File: src/rtl/wb_write_serializer.sv
// wb_write_serializer: write-back end of the register-file write port.
//
// Takes up to two register writes per cycle from MEM/WB (slot 0 before slot 1), drops slots
// whose write enable is low, and serializes the rest onto the single register-file write port
// through a DEPTH-entry FIFO. Backpressure towards MEM/WB is given by in_ready.
//
// Ports:
//   clk, rst                   clock, synchronous active-low reset
//   in_valid / in_ready        write-bundle handshake (accept on in_valid && in_ready)
//   in_we0/addr0/data0         slot-0 write request
//   in_we1/addr1/data1         slot-1 write request
//   WB_data / WB_address       register-file write data / address
//   write_enable               register-file write strobe, at most one write per cycle
//   pending                    number of entries currently stored in the FIFO
//
// Optional feature macro: WB_BYPASS_EN
//   Defined:   a write offered while nothing is stored or being written goes straight to the
//              outputs combinationally in the accepting cycle (slot 0 of a dual write only).
//   Undefined: all outputs are registered, one cycle after acceptance.
module wb_write_serializer #(
  parameter int unsigned DEPTH  = 4,
  parameter int unsigned DATA_W = 16,
  parameter int unsigned ADDR_W = 3
) (
  input  logic                     clk,
  input  logic                     rst,
  input  logic                     in_valid,
  output logic                     in_ready,
  input  logic                     in_we0,
  input  logic [ADDR_W-1:0]        in_addr0,
  input  logic [DATA_W-1:0]        in_data0,
  input  logic                     in_we1,
  input  logic [ADDR_W-1:0]        in_addr1,
  input  logic [DATA_W-1:0]        in_data1,
  output logic [DATA_W-1:0]        WB_data,
  output logic [ADDR_W-1:0]        WB_address,
  output logic                     write_enable,
  output logic [$clog2(DEPTH):0]   pending
);

  localparam int unsigned PW = $clog2(DEPTH);
  localparam int unsigned CW = PW + 1;
  localparam int unsigned EW = ADDR_W + DATA_W;

  logic [EW-1:0] mem_q [DEPTH];
  logic [PW-1:0] rd_ptr_q, rd_ptr_d, wr_ptr_q, wr_ptr_d, wr_inc;
  logic [CW-1:0] count_q, count_d;

  logic              we_q;
  logic [ADDR_W-1:0] addr_q;
  logic [DATA_W-1:0] data_q;

  logic          accept, acc0, acc1, fifo_empty, bypass;
  logic [1:0]    n_acc, st_n;
  logic [EW-1:0] first, second, head, st_a, st_b;
  logic          pop_fifo, pop_reg;

  assign in_ready = rst && (count_q <= CW'(DEPTH - 2));
  assign pending  = count_q;

  always_comb begin
    accept     = in_valid && in_ready;
    acc0       = accept && in_we0;
    acc1       = accept && in_we1;
    n_acc      = {1'b0, acc0} + {1'b0, acc1};
    // Accepted entries compacted: 'first' is the oldest accepted write, 'second' exists only
    // for a dual write and is always slot 1.
    first      = acc0 ? {in_addr0, in_data0} : {in_addr1, in_data1};
    second     = {in_addr1, in_data1};
    fifo_empty = (count_q == '0);
`ifdef WB_BYPASS_EN
    // Also require no registered write this cycle so the port never carries two writes.
    bypass     = fifo_empty && !we_q && (n_acc != 2'd0);
`else
    bypass     = 1'b0;
`endif
    pop_fifo = 1'b0;
    pop_reg  = 1'b0;
    head     = mem_q[rd_ptr_q];
    st_n     = 2'd0;
    st_a     = first;
    st_b     = second;
    if (bypass) begin
      // 'first' leaves combinationally; only slot 1 of a dual write is stored.
      st_n = n_acc - 2'd1;
      st_a = second;
    end else if (fifo_empty) begin
      // Head of the virtual queue is this edge's first accepted write.
      pop_reg = (n_acc != 2'd0);
      head    = first;
      st_n    = (n_acc == 2'd2) ? 2'd1 : 2'd0;
      st_a    = second;
    end else begin
      pop_reg  = 1'b1;
      pop_fifo = 1'b1;
      st_n     = n_acc;
    end
    wr_inc   = wr_ptr_q + PW'(1);
    count_d  = count_q + CW'(st_n) - CW'(pop_fifo);
    rd_ptr_d = rd_ptr_q + PW'(pop_fifo);
    wr_ptr_d = wr_ptr_q + PW'(st_n);
  end

  always_ff @(posedge clk) begin
    if (!rst) begin
      count_q  <= '0;
      rd_ptr_q <= '0;
      wr_ptr_q <= '0;
      we_q     <= 1'b0;
      addr_q   <= '0;
      data_q   <= '0;
    end else begin
      count_q  <= count_d;
      rd_ptr_q <= rd_ptr_d;
      wr_ptr_q <= wr_ptr_d;
      we_q     <= pop_reg;
      if (pop_reg) begin
        addr_q <= head[EW-1:DATA_W];
        data_q <= head[DATA_W-1:0];
      end
    end
  end

  // Storage needs no reset: occupancy is tracked by count_q.
  always_ff @(posedge clk) begin
    if (st_n != 2'd0) mem_q[wr_ptr_q] <= st_a;
    if (st_n == 2'd2) mem_q[wr_inc]   <= st_b;
  end

  always_comb begin
    write_enable = we_q;
    WB_address   = addr_q;
    WB_data      = data_q;
`ifdef WB_BYPASS_EN
    if (bypass) begin
      write_enable = 1'b1;
      WB_address   = first[EW-1:DATA_W];
      WB_data      = first[DATA_W-1:0];
    end
`endif
  end

endmodule

File: config.mk
export PLATFORM = asap7
export DESIGN_NAME = wb_write_serializer
export DESIGN_NICKNAME = d
export VERILOG_FILES = /design/src/rtl/wb_write_serializer.sv
export SDC_FILE = /design/constraint.sdc
export NUM_CORES = 1
export LEC_CHECK = 0
export BUFFER_PORTS_ARGS = -buffer_cell BUFx4_ASAP7_75t_R
export CAP_MARGIN = 10
export CORE_MARGIN = 3
export CORE_UTILIZATION = 56
export CORNER = TC
export CTS_BUF_LIST = BUFx2_ASAP7_75t_R
export DETAILED_ROUTE_END_ITERATION = 6
export PLACE_DENSITY = 0.87
export SYNTH_ARGS = -nofsm -noshare
export SYNTH_HDL_FRONTEND = slang
export SYNTH_SLANG_ARGS = --single-unit
File: constraint.sdc
# times in ps, capacitances in fF
create_clock -name clk -period 300 [get_ports clk]
set_input_delay 60 -clock clk [delete_from_list [all_inputs] [get_ports clk]]
set_output_delay 60 -clock clk [all_outputs]
set_load 2 [all_outputs]
==> results of run 1 <==
## repair_timing
| action | CTS | global route |
|---|---|---|
| gates cloned | 0 | 1 |
| resized for setup | 0 | 5 |
| setup buffers | 1 | 0 |
| pin swaps | 1 | 1 |
| endpoints found under the setup margin | 1 | 32 |
## cells in the mapped netlist (all sizes together)
cell / n
OR3: 21
OR4: 1
OA21: 40
AOI211: 20
AO32: 1
AO221: 58
AND3: 67
OA31: 19
AND5: 2
AND2: 13
AO21: 5
FA: 1
OA221: 3
OR2: 19
DFFHQN: 103
AOI221: 54
OAI21: 2
INV: 84
NAND3: 2
XOR2: 2
BUF: 90
AND4: 5
NOR2: 22
NAND2: 42
MAJ: 2
OA211: 58
XNOR2: 1
AOI21: 40
## through the flow
| step | worst slack [ps] | hold slack [ps] | total power, mW | setup TNS (ps) |
|---|---|---|---|---|
| 2_1_floorplan | -7.12 | 71.8 | 1.93 | -7.12 |
| 5_1_grt | -2.60 | 9.90 | 2.43 | -7.60 |
| 4_1_cts | 3.74 | 14.4 | 2.35 | 0 |
| 6_report | 3.04 | 14.8 | 2.36 | 0 |
| 3_5_place_dp | -11.0 | 75.1 | 2.18 | -329 |
| 3_3_place_gp | -6.71 | 74.1 | 2.15 | -112 |
## worst max-delay path: stages (launching register included)
cell and delay, ps:
DFFHQNx1 64, OA211x2 33, BUFx3 30, BUFx3 26
AND4x1 41, BUFx6f 34, AO221x1 32, OA221x2 23
## power by group through the flow
stage | Sequential (mW) | Combinational (mW) | Clock (mW)
after floorplan | 0.908 | 1.02 | 0
after global placement | 0.931 | 1.22 | 0
after detailed placement | 0.937 | 1.25 | 0
after CTS | 0.913 | 1.25 | 0.181
after global routing | 0.925 | 1.31 | 0.194
final | 0.914 | 1.26 | 0.184
## layout by cell type, fill, tap and decap left out, types with 2 or more instances in the layout
master    count
AND3x2        2
NOR2x1       22
OA221x2       3
AND4x1        4
OA21x2       40
AND3x1       65
AO221x2      10
AOI21x1      40
AND2x2       12
OR2x2        19
BUFx4        66
XOR2x2        2
NAND2x1      42
AND5x1        2
NAND3x2       2
BUFx2        13
BUFx4f        2
DFFHQNx1    102
OAI21x1       2
BUFx6f       24
AO221x1      48
BUFx10        2
OR3x1        21
BUFx3        28
OA31x2       19
INVx1        84
MAJx2         2
AOI221x1     54
AO21x1        5
AOI211x1     20
OA211x2      58
## sequential cells by signal, summed over array words and instances, names as in the netlist
name	cells
WB_address	3
WB_data	16
mem_q	76
pending	3
rd_ptr_q	2
wr_ptr_q	2
write_enable	1
## kinds of logic (layout without fill, tap and decap cells)
family	count (synthesis)	in the layout	share of synthesized area, %
AO/OA/AOI/OAI	300	300	42.4
buffers and inverters	174	222	11.2
AND/OR/NAND/NOR	194	194	16.7
XOR/XNOR	3	3	0.461
flip-flops	103	103	28.8
adder cells (fa/ha/maj)	3	3	0.447
## routing by layer
| metal | up-vias | track usage [%] | wire, µm |
|---|---|---|---|
| M1 | 2981 | - | - |
| M2 | 4373 | 17.1 | 790 |
| M3 | 860 | 17.1 | 1330 |
| M4 | 104 | 2.50 | 461 |
| M5 | 2 | 1.82 | 92 |
| M6 | 0 | 0 | 0 |
| M7 | - | 0 | 0 |
## worst max-delay path by stage
stage,to,start
2_1_floorplan,pending[2],pending[2]
3_3_place_gp,mem_q[1][13],rst
3_5_place_dp,mem_q[1][2],rst
4_1_cts,mem_q[1][6],pending[0]
5_1_grt,mem_q[1][6],pending[0]
6_report,mem_q[1][3],pending[2]
## final cells by class
| class | count | area share, % |
|---|---|---|
| clock buffers | 13 | 0.832 |
| clock inverters | 3 | 0.205 |
| inverters | 84 | 3.22 |
| multi-input cells | 500 | 55.2 |
| flip-flops and latches | 103 | 26.4 |
| well taps | 98 | 2.51 |
| repair buffers | 122 | 11.7 |
==> results.json, run 1 <==
{
  "status": "complete, no violations",
  "multi_input_comb_area_um2": 62.9,
  "layout.cells.non_filler": 923,
  "nNetsFinal": 864,
  "tightest_slew_ps": 138,
  "grt_overflow_total": 0,
  "clock-skew-final_ps": 7.98,
  "hold_end": "mem_q[0][8]",
  "ys_seq_elements": 103,
  "reg2reg_to": "mem_q[1][3]",
  "p_seq_share_pct": 38.8,
  "placed_area_um2": 112,
  "worstRegToRegCells": 7,
  "rows": 49,
  "routed_via_density": 9.01,
  "crit_path_max_fanout": 20,
  "vias": 8320,
  "syn_area_per_cell_um2": 0.134,
  "wl_mm": 2.68,
  "htreeDepth": 3,
  "path_clk_slew_ps": 49,
  "fin_crit_ps": 297,
  "drive_gt1_share_pct": 37.7,
  "power_frac_comb_pct": 53.4,
  "portBuffers": 66,
  "io_pins": 67,
  "synth-warning-count": 1,
  "dr.pass1.iters": 4,
  "syn_inst": 777,
  "hp-class": "primary input to flip-flop",
  "grt_max_degree": 41,
  "worstPathArrival_ps": 359,
  "drv_cap": 0,
  "grt_pass1_vias": 7437,
  "max_slew_margin_pct": 57.0,
  "num_antenna_cells": 0,
  "crit_required_ps": 362,
  "power.share.clock_pct": 7.8,
  "crit_path_end_kind": "flip-flop",
  "drc": 0,
  "grt_pass1_wl_mm": 4.02,
  "wire_per_inst_um": 2.90,
  "power.static_leakage_nw": 92.6,
  "hold_depth": 2,
  "r2r-start": "pending[2]",
  "swShare_pct": 39.6,
  "fin_util_pct": 63.3,
  "syn_nets": 821,
  "placed_cells": 905,
  "worstSetupStartpointType": "flip-flop",
  "core_um2": 180,
  "hold_buffers": 0,
  "ant_nets": 0,
  "ff2ff_setup_slack_ps": 3,
  "die_area_um2": 386,
  "hpwlAfterDp_mm": 1.88,
  "internal_power_mw": 1.42,
  "die_w_um": 19.7,
  "regArea_um2": 30.0,
  "cts_tree": "done",
  "final-setup-viol-count": 0,
  "die_h_um": 19.7,
  "path_class": "flip-flop to flip-flop",
  "hp-start": "in_data1[8]",
  "min_period_over_period_pct": 99.0,
  "switching_power_uw": 932,
  "fmax_mhz": 3370,
  "power.density_nw_per_um2": 20700,
  "peakVddDrop_uv": 6470,
  "globalplace.congestion": 0.578,
  "synth_area_leader_cell": "DFFHQNx1",
  "start_util_pct": 58.0,
  "synth_top_area_share_pct": 28.8,
  "numCtsBuffers": 9,
  "synthesis.area_um2": 104,
  "synth-seq-area-share_pct": 28.8,
  "synth_area_leaders": "DFFHQNx1 29%, AOI221x1 11%, AO221x1 6.7%, OA211x2 6.5%, AND3x1 5.5%",
  "grt_usage_pct": 8.02,
  "netlist-cell-type-count": 35,
  "final_cell_area_um2": 114,
  "root_buffer": "BUFx2",
  "clockBufferDepth": 2,
  "rsz0062_at_grt": "true",
  "drt_iter0_drc": 359,
  "slew_viol_final": 0,
  "clock_latency_ps": 75,
  "final_hold_viol_count": 0,
  "fill_cells": 838,
  "clkSinkCount": 103,
  "syn_to_final_growth_pct": 9.19
}
No activity file was read; power rests on OpenSTA's default activity.
==> run 2: changes to the inputs <==
--- a/config.mk
+++ b/config.mk
@@ -5,14 +5,16 @@
 export SDC_FILE = /design/constraint.sdc
 export NUM_CORES = 1
 export LEC_CHECK = 0
+export ABC_AREA = 1
 export BUFFER_PORTS_ARGS = -buffer_cell BUFx4_ASAP7_75t_R
 export CAP_MARGIN = 10
 export CORE_MARGIN = 3
-export CORE_UTILIZATION = 56
+export CORE_UTILIZATION = 57
 export CORNER = TC
 export CTS_BUF_LIST = BUFx2_ASAP7_75t_R
 export DETAILED_ROUTE_END_ITERATION = 6
-export PLACE_DENSITY = 0.87
+export PLACE_DENSITY = 0.88
+export SLEW_MARGIN = 20
 export SYNTH_ARGS = -nofsm -noshare
 export SYNTH_HDL_FRONTEND = slang
 export SYNTH_SLANG_ARGS = --single-unit
==> run 2 against run 1 <==
The run now ends with negative setup slack unresolved. Sequential power shrank 15%. Final cell count grew 33%. Via count grew 16%. Setup slack lost 40 ps. Clock power is essentially flat. Clock skew grew 2.8 ps. Core utilization grew 8.9 points. Clock-buffer cell count shrank 3. Wire length grew 31%. Fmax shrank 12%. Register-to-register slack lost 40 ps. Largest cell class unchanged.
==> results.json, run 2 <==
{
  "fin_ws_ps": -36.7,
  "largest_register": "mem_q",
  "synth_area_leader_cell": "DFFHQNx1",
  "syn_area_per_cell_um2": 0.119,
  "drc": 0,
  "rows": 52,
  "status": "finished with violations",
  "synth_top_area_share_pct": 25.2,
  "critPathBufInv": 3,
  "synth-warning-count": 1,
  "fin_crit_ps": 337,
  "crit_start": "pending[1]",
  "crit_path_end_kind": "flip-flop",
  "routed_via_density": 7.89,
  "top_layer_used": "M7",
  "num_antenna_cells": 0,
  "crit_top_cell": "NOR2x2",
  "portBuffers": 66,
  "cpMaxStageDelayCell": "DFFHQNx2",
  "io_pins": 67,
  "core_um2": 202,
  "crit_cells": 10,
  "synth_area_leaders": "DFFHQNx1 25%, NAND3x1 23%, OAI21x1 11%, NAND2x1 7.9%, INVx1 6.8%",
  "max_slew_margin_pct": 63.3,
  "globalplace.congestion": 0.570,
  "clockBufferDepth": 2,
  "ant_nets": 0,
  "fmax_mhz": 2970,
  "rsz0062_at_grt": "true",
  "power.density_nw_per_um2": 19200,
  "htreeDepth": 3,
  "crit_required_ps": 375,
  "power.share.clock_pct": 6.5,
  "swShare_pct": 45.3,
  "wire_per_inst_um": 2.87,
  "vias": 9654,
  "hp-class": "primary input to flip-flop",
  "synthesis.area_um2": 119,
  "max_stage_delay_ps": 84,
  "final_common_cell": "INVx1",
  "clock_latency_ps": 76,
  "netlist-cell-type-count": 24,
  "tightest_slew_ps": 117,
  "internal_power_mw": 1.53,
  "grt_pass1_wl_mm": 4.53,
  "grt_usage_pct": 8.55,
  "syn_inst": 998,
  "die_area_um2": 419,
  "drt_iter0_drc": 154,
  "final_hold_viol_count": 0,
  "syn_to_final_growth_pct": 22.7,
  "start_util_pct": 58.9,
  "synth.most_common_cell": "INVx1",
  "ys.flop_type": "DFFHQNx1",
  "crit_path_max_fanout": 24,
  "final-setup-viol-count": 95,
  "synth_common_cells": "185 x INVx1, 172 x NAND3x1, 114 x OAI21x1",
  "p_seq_share_pct": 27.8,
  "worstPathCellList": "NOR2x2 -> NOR2x2 -> NAND3x2 -> NOR3x2 -> BUFx6f -> BUFx16f -> NAND3x1 -> OAI21x1 -> INVx1 -> NAND2x1",
  "dr.pass1.iters": 6,
  "ff2ff_setup_slack_ps": -37,
  "path_class": "flip-flop to flip-flop",
  "hpwlAfterDp_mm": 2.03,
  "cts_tree": "done",
  "wl_mm": 3.51,
  "grt_max_degree": 41,
  "grt_overflow_total": 0,
  "mostFrequentLayoutCells": "179 x INVx1, 125 x NAND3x1, 114 x OAI21x1, 102 x DFFHQNx1, 97 x NAND2x1",
  "synth-seq-area-share_pct": 25.2,
  "fin_hold_ws_ps": 25.0,
  "fill_cells": 756,
  "power_frac_comb_pct": 65.7,
  "setup-tns-final_ps": -1901,
  "power.static_leakage_nw": 143,
  "ys_seq_elements": 103,
  "largest_reg_flops": 76,
  "min_period_over_period_pct": 112,
  "numCtsBuffers": 9,
  "wl_m2_um": 975,
  "async_reset_ff_share_pct": 0,
  "nNetsFinal": 1159,
  "path_clk_slew_ps": 56,
  "wl_m4_um": 611,
  "grt_pass1_vias": 8292,
  "route.m3.wl_mm": 1.77,
  "clock-skew-final_ps": 10.8,
  "die_h_um": 20.5,
  "die_w_um": 20.5,
  "worstSetupStartpointType": "flip-flop",
  "switching_power_mw": 1.27,
  "slew_viol_final": 0,
  "setup.worst_path.end": "mem_q[0][16]",
  "peakVddDrop_uv": 7300,
  "syn_nets": 1042,
  "worstPathArrival_ps": 412,
  "violations": "negative setup slack",
  "reg2reg_to": "mem_q[0][16]",
  "drive_gt1_share_pct": 29.4,
  "worstRegToRegCells": 10,
  "drv_cap": 0,
  "r2r-start": "pending[1]",
  "clkSinkCount": 103,
  "p_total_mw": 2.80,
  "root_buffer": "BUFx2",
  "cp_top_family": "simple AND/OR/NAND/NOR gates"
}
[run 2: worst min path at each step]
| stage | startpoint | to | slack [ps] | depth (start not counted) |
|---|---|---|---|---|
| after floorplan | wr_ptr_q[1] | wr_ptr_q[1] | 64 | 1 |
| after global placement | wr_ptr_q[1] | wr_ptr_q[1] | 67 | 1 |
| after detailed placement | wr_ptr_q[1] | wr_ptr_q[1] | 68 | 1 |
| after CTS | rst | pending[2] | 26 | 3 |
| after global routing | rst | pending[2] | 22 | 3 |
| final | rst | pending[2] | 25 | 3 |
[run 2: power by group through the flow]
stage | clock network (mW) | registers (mW) | logic [mW]
after floorplan | 0 | 0.793 | 1.29
after global placement | 0 | 0.794 | 1.57
after detailed placement | 0 | 0.798 | 1.60
after CTS | 0.177 | 0.771 | 1.69
after global routing | 0.191 | 0.783 | 1.90
final | 0.183 | 0.778 | 1.84
[run 2: repair_timing]
item                       in CTS  in global routing
hold buffers                    0                  0
pin swaps                      20                 47
setup buffers                  20                  5
gates resized for setup        55                 72
gates cloned                   11                  4
setup endpoints to repair      95                101
[run 2: kinds of logic after synthesis]
family                     count (synthesis)  share of synthesized area (%)
AOI/OAI and AO/OA                        264                           23.9
adders and majority gates                  1                          0.171
buffers and inverters                    274                           13.3
DFF                                      103                           25.2
and+or+nand+nor                          356                           37.5
[run 2: layout make-up]
class | count | area [µm²] | area share, %
well taps | 104 | 3.03 | 2.07
multi-input cells | 621 | 80.2 | 54.9
clock inverters | 6 | 0.365 | 0.249
clock buffers | 10 | 0.729 | 0.499
repair buffers | 195 | 23.6 | 16.2
inverters | 185 | 8.19 | 5.60
flip-flops and latches | 103 | 30.0 | 20.6
[run 2: worst register-to-register path: cells and delay by family, from the launching register on]
family | cells | stage delay [ps]
flops | 1 | 84
compound gates | 1 | 17
simple gates | 6 | 164
buf+inv | 3 | 72
[run 2: stage by stage]
step                instance area (µm²)  cells  worst slack, ps  utilization [%]
finish                              146   1224            -36.7             72.2
global route                        146   1224            -41.4             72.2
CTS                                 140   1216            -7.93             68.9
detailed placement                  133   1170            -21.1             65.6
global placement                    133   1170            -16.7             65.6
floorplan                           121    998            -26.5                -
[run 2: metal layers]
layer  GRT usage [%]  up-vias
M1                 -     3373
M2              18.6     5100
M3              17.5     1040
M4              2.73      137
M5              2.44        2
M6                 0        2
M7                 0        -
==> run 3: changes to the inputs <==
--- a/config.mk
+++ b/config.mk
@@ -14,6 +14,7 @@
 export CTS_BUF_LIST = BUFx2_ASAP7_75t_R
 export DETAILED_ROUTE_END_ITERATION = 6
 export PLACE_DENSITY = 0.88
+export RECOVER_POWER = 100
 export SLEW_MARGIN = 20
 export SYNTH_ARGS = -nofsm -noshare
 export SYNTH_HDL_FRONTEND = slang
==> run 3 against run 2 <==
The flow still finishes with violations (negative setup slack). Largest cell class unchanged. Clock skew shrank 0.070 ps. Final area is essentially flat. Via count is essentially flat. Global-route usage is the same. First-iteration DRC count is the same. Fmax is the same. Die area is the same.
==> results.json, run 3 (same netlist as run 2, synthesis figures left out) <==
{
  "status": "finished with violations",
  "violations": "negative setup slack",
  "rsz0062_at_grt": "true",
  "clock-skew-final_ps": 10.8,
  "final_common_cell": "INVx1",
  "clockBufferDepth": 2,
  "root_buffer": "BUFx2",
  "htreeDepth": 3,
  "clkSinkCount": 103,
  "drive_gt1_share_pct": 29.4,
  "die_w_um": 20.5,
  "path_class": "flip-flop to flip-flop",
  "wl_mm": 3.51,
  "portBuffers": 66,
  "syn_to_final_growth_pct": 22.7,
  "path_clk_slew_ps": 56,
  "mostFrequentLayoutCells": "179 x INVx1, 125 x NAND3x1, 114 x OAI21x1, 102 x DFFHQNx1, 97 x NAND2x1",
  "die_h_um": 20.5,
  "drc": 0,
  "io_pins": 67,
  "final-setup-viol-count": 95,
  "p_total_mw": 2.80,
  "dr.pass1.iters": 6,
  "cpMaxStageDelayCell": "DFFHQNx2",
  "hold_buffers": 0,
  "die_area_um2": 419,
  "num_antenna_cells": 0,
  "largest_register": "mem_q",
  "worstSetupStartpointType": "flip-flop",
  "crit_top_cell": "NOR2x2",
  "rows": 52,
  "power.density_nw_per_um2": 19100,
  "fmax_mhz": 2970,
  "tightest_slew_ps": 117,
  "globalplace.congestion": 0.570,
  "numCtsBuffers": 9,
  "grt_pass1_wl_mm": 4.53,
  "power.static_leakage_nw": 143,
  "nNetsFinal": 1159,
  "cts_tree": "done",
  "grt_max_degree": 41,
  "crit_path_end_kind": "flip-flop",
  "cp_top_family": "simple AND/OR/NAND/NOR gates",
  "grt_usage_pct": 8.55,
  "final_hold_viol_count": 0,
  "worstPathCellList": "NOR2x2 -> NOR2x2 -> NAND3x2 -> NOR3x2 -> BUFx6f -> BUFx16f -> NAND3x1 -> OAI21x1 -> INVx1 -> NAND2x1",
  "pre_cts_slack_ps": -21.1,
  "worstPathArrival_ps": 412,
  "core_um2": 202,
  "clock_latency_ps": 76,
  "drv_cap": 0,
  "vias": 9652,
  "grt_overflow_total": 0,
  "drt_iter0_drc": 154,
  "wire_per_inst_um": 2.87,
  "crit_path_max_fanout": 24,
  "slew_viol_final": 0,
  "grt_pass1_vias": 8292,
  "max_slew_margin_pct": 63.3,
  "fin_ws_ps": -36.7,
  "hpwlAfterDp_mm": 2.03,
  "largest_reg_flops": 76,
  "fin_crit_ps": 337,
  "critPathBufInv": 3,
  "hp-class": "primary input to flip-flop",
  "peakVddDrop_uv": 7160,
  "routed_via_density": 7.89,
  "min_period_over_period_pct": 112,
  "max_stage_delay_ps": 84,
  "start_util_pct": 58.9,
  "crit_required_ps": 375,
  "ant_nets": 0
}
==> run 3: changes by cell type in the layout (fill, tap and decap cells not counted) <==
cell and change:
BUFx2 +1, BUFx3 -1
==> run 3: cell type report <==
class	instances	area, µm²
Clock buffer	10	0.729
Clock inverter	6	0.365
Fill cell	756	56.2
Inverter	185	8.19
Multi-Input combinational cell	621	80.2
Sequential cell	103	30.0
Tap cell	104	3.03
Timing Repair Buffer	195	23.6
==> run 3: per-stage QoR <==
step / setup TNS (ps) / instances / hold WS (ps) / area (µm²) / util [%]
global placement: -653 / 1170 / 67.1 / 133 / 65.6
floorplan: -465 / 998 / 64.1 / 121 / -
global route: -2471 / 1224 / 22.2 / 146 / 72.2
CTS: -205 / 1216 / 26.2 / 140 / 68.9
finish: -1900 / 1224 / 25.1 / 146 / 72.2
detailed placement: -1005 / 1170 / 68.2 / 133 / 65.6
==> run 3: final timing paths <==
check	start	end	slack (ps)	cells past startpoint
max	pending[1]	mem_q[0][16]	-37	10
min reg2reg	WB_data[8]	WB_data[8]	66	3
max reg2reg	pending[1]	mem_q[0][16]	-37	10
min	rst	pending[2]	25	3
==> run 3: repair_timing <==
action,CTS,global route
setup endpoints to repair,95,101
setup buffers,20,5
gates resized for setup,55,72
cloned,11,4
pin swaps,20,47
==> run 3: layer usage <==
metal,wire (µm),global-route usage [%]
M7,3,0
M6,0,0
M5,146,2.44
M4,610,2.73
M3,1770,17.5
M2,975,18.6
==> run 3: tightest hold or removal path, stage by stage <==
cell and delay [ps]:
BUFx4 23, BUFx3 23, OA21x2 19
==> run 3: report_power, final <==
| group | switching (mW) | internal (mW) | leakage [nW] |
|---|---|---|---|
| combinational | 1.06 | 0.773 | 119 |
| sequential | 0.0603 | 0.717 | 23.2 |
| clock | 0.144 | 0.0397 | 1.01 |
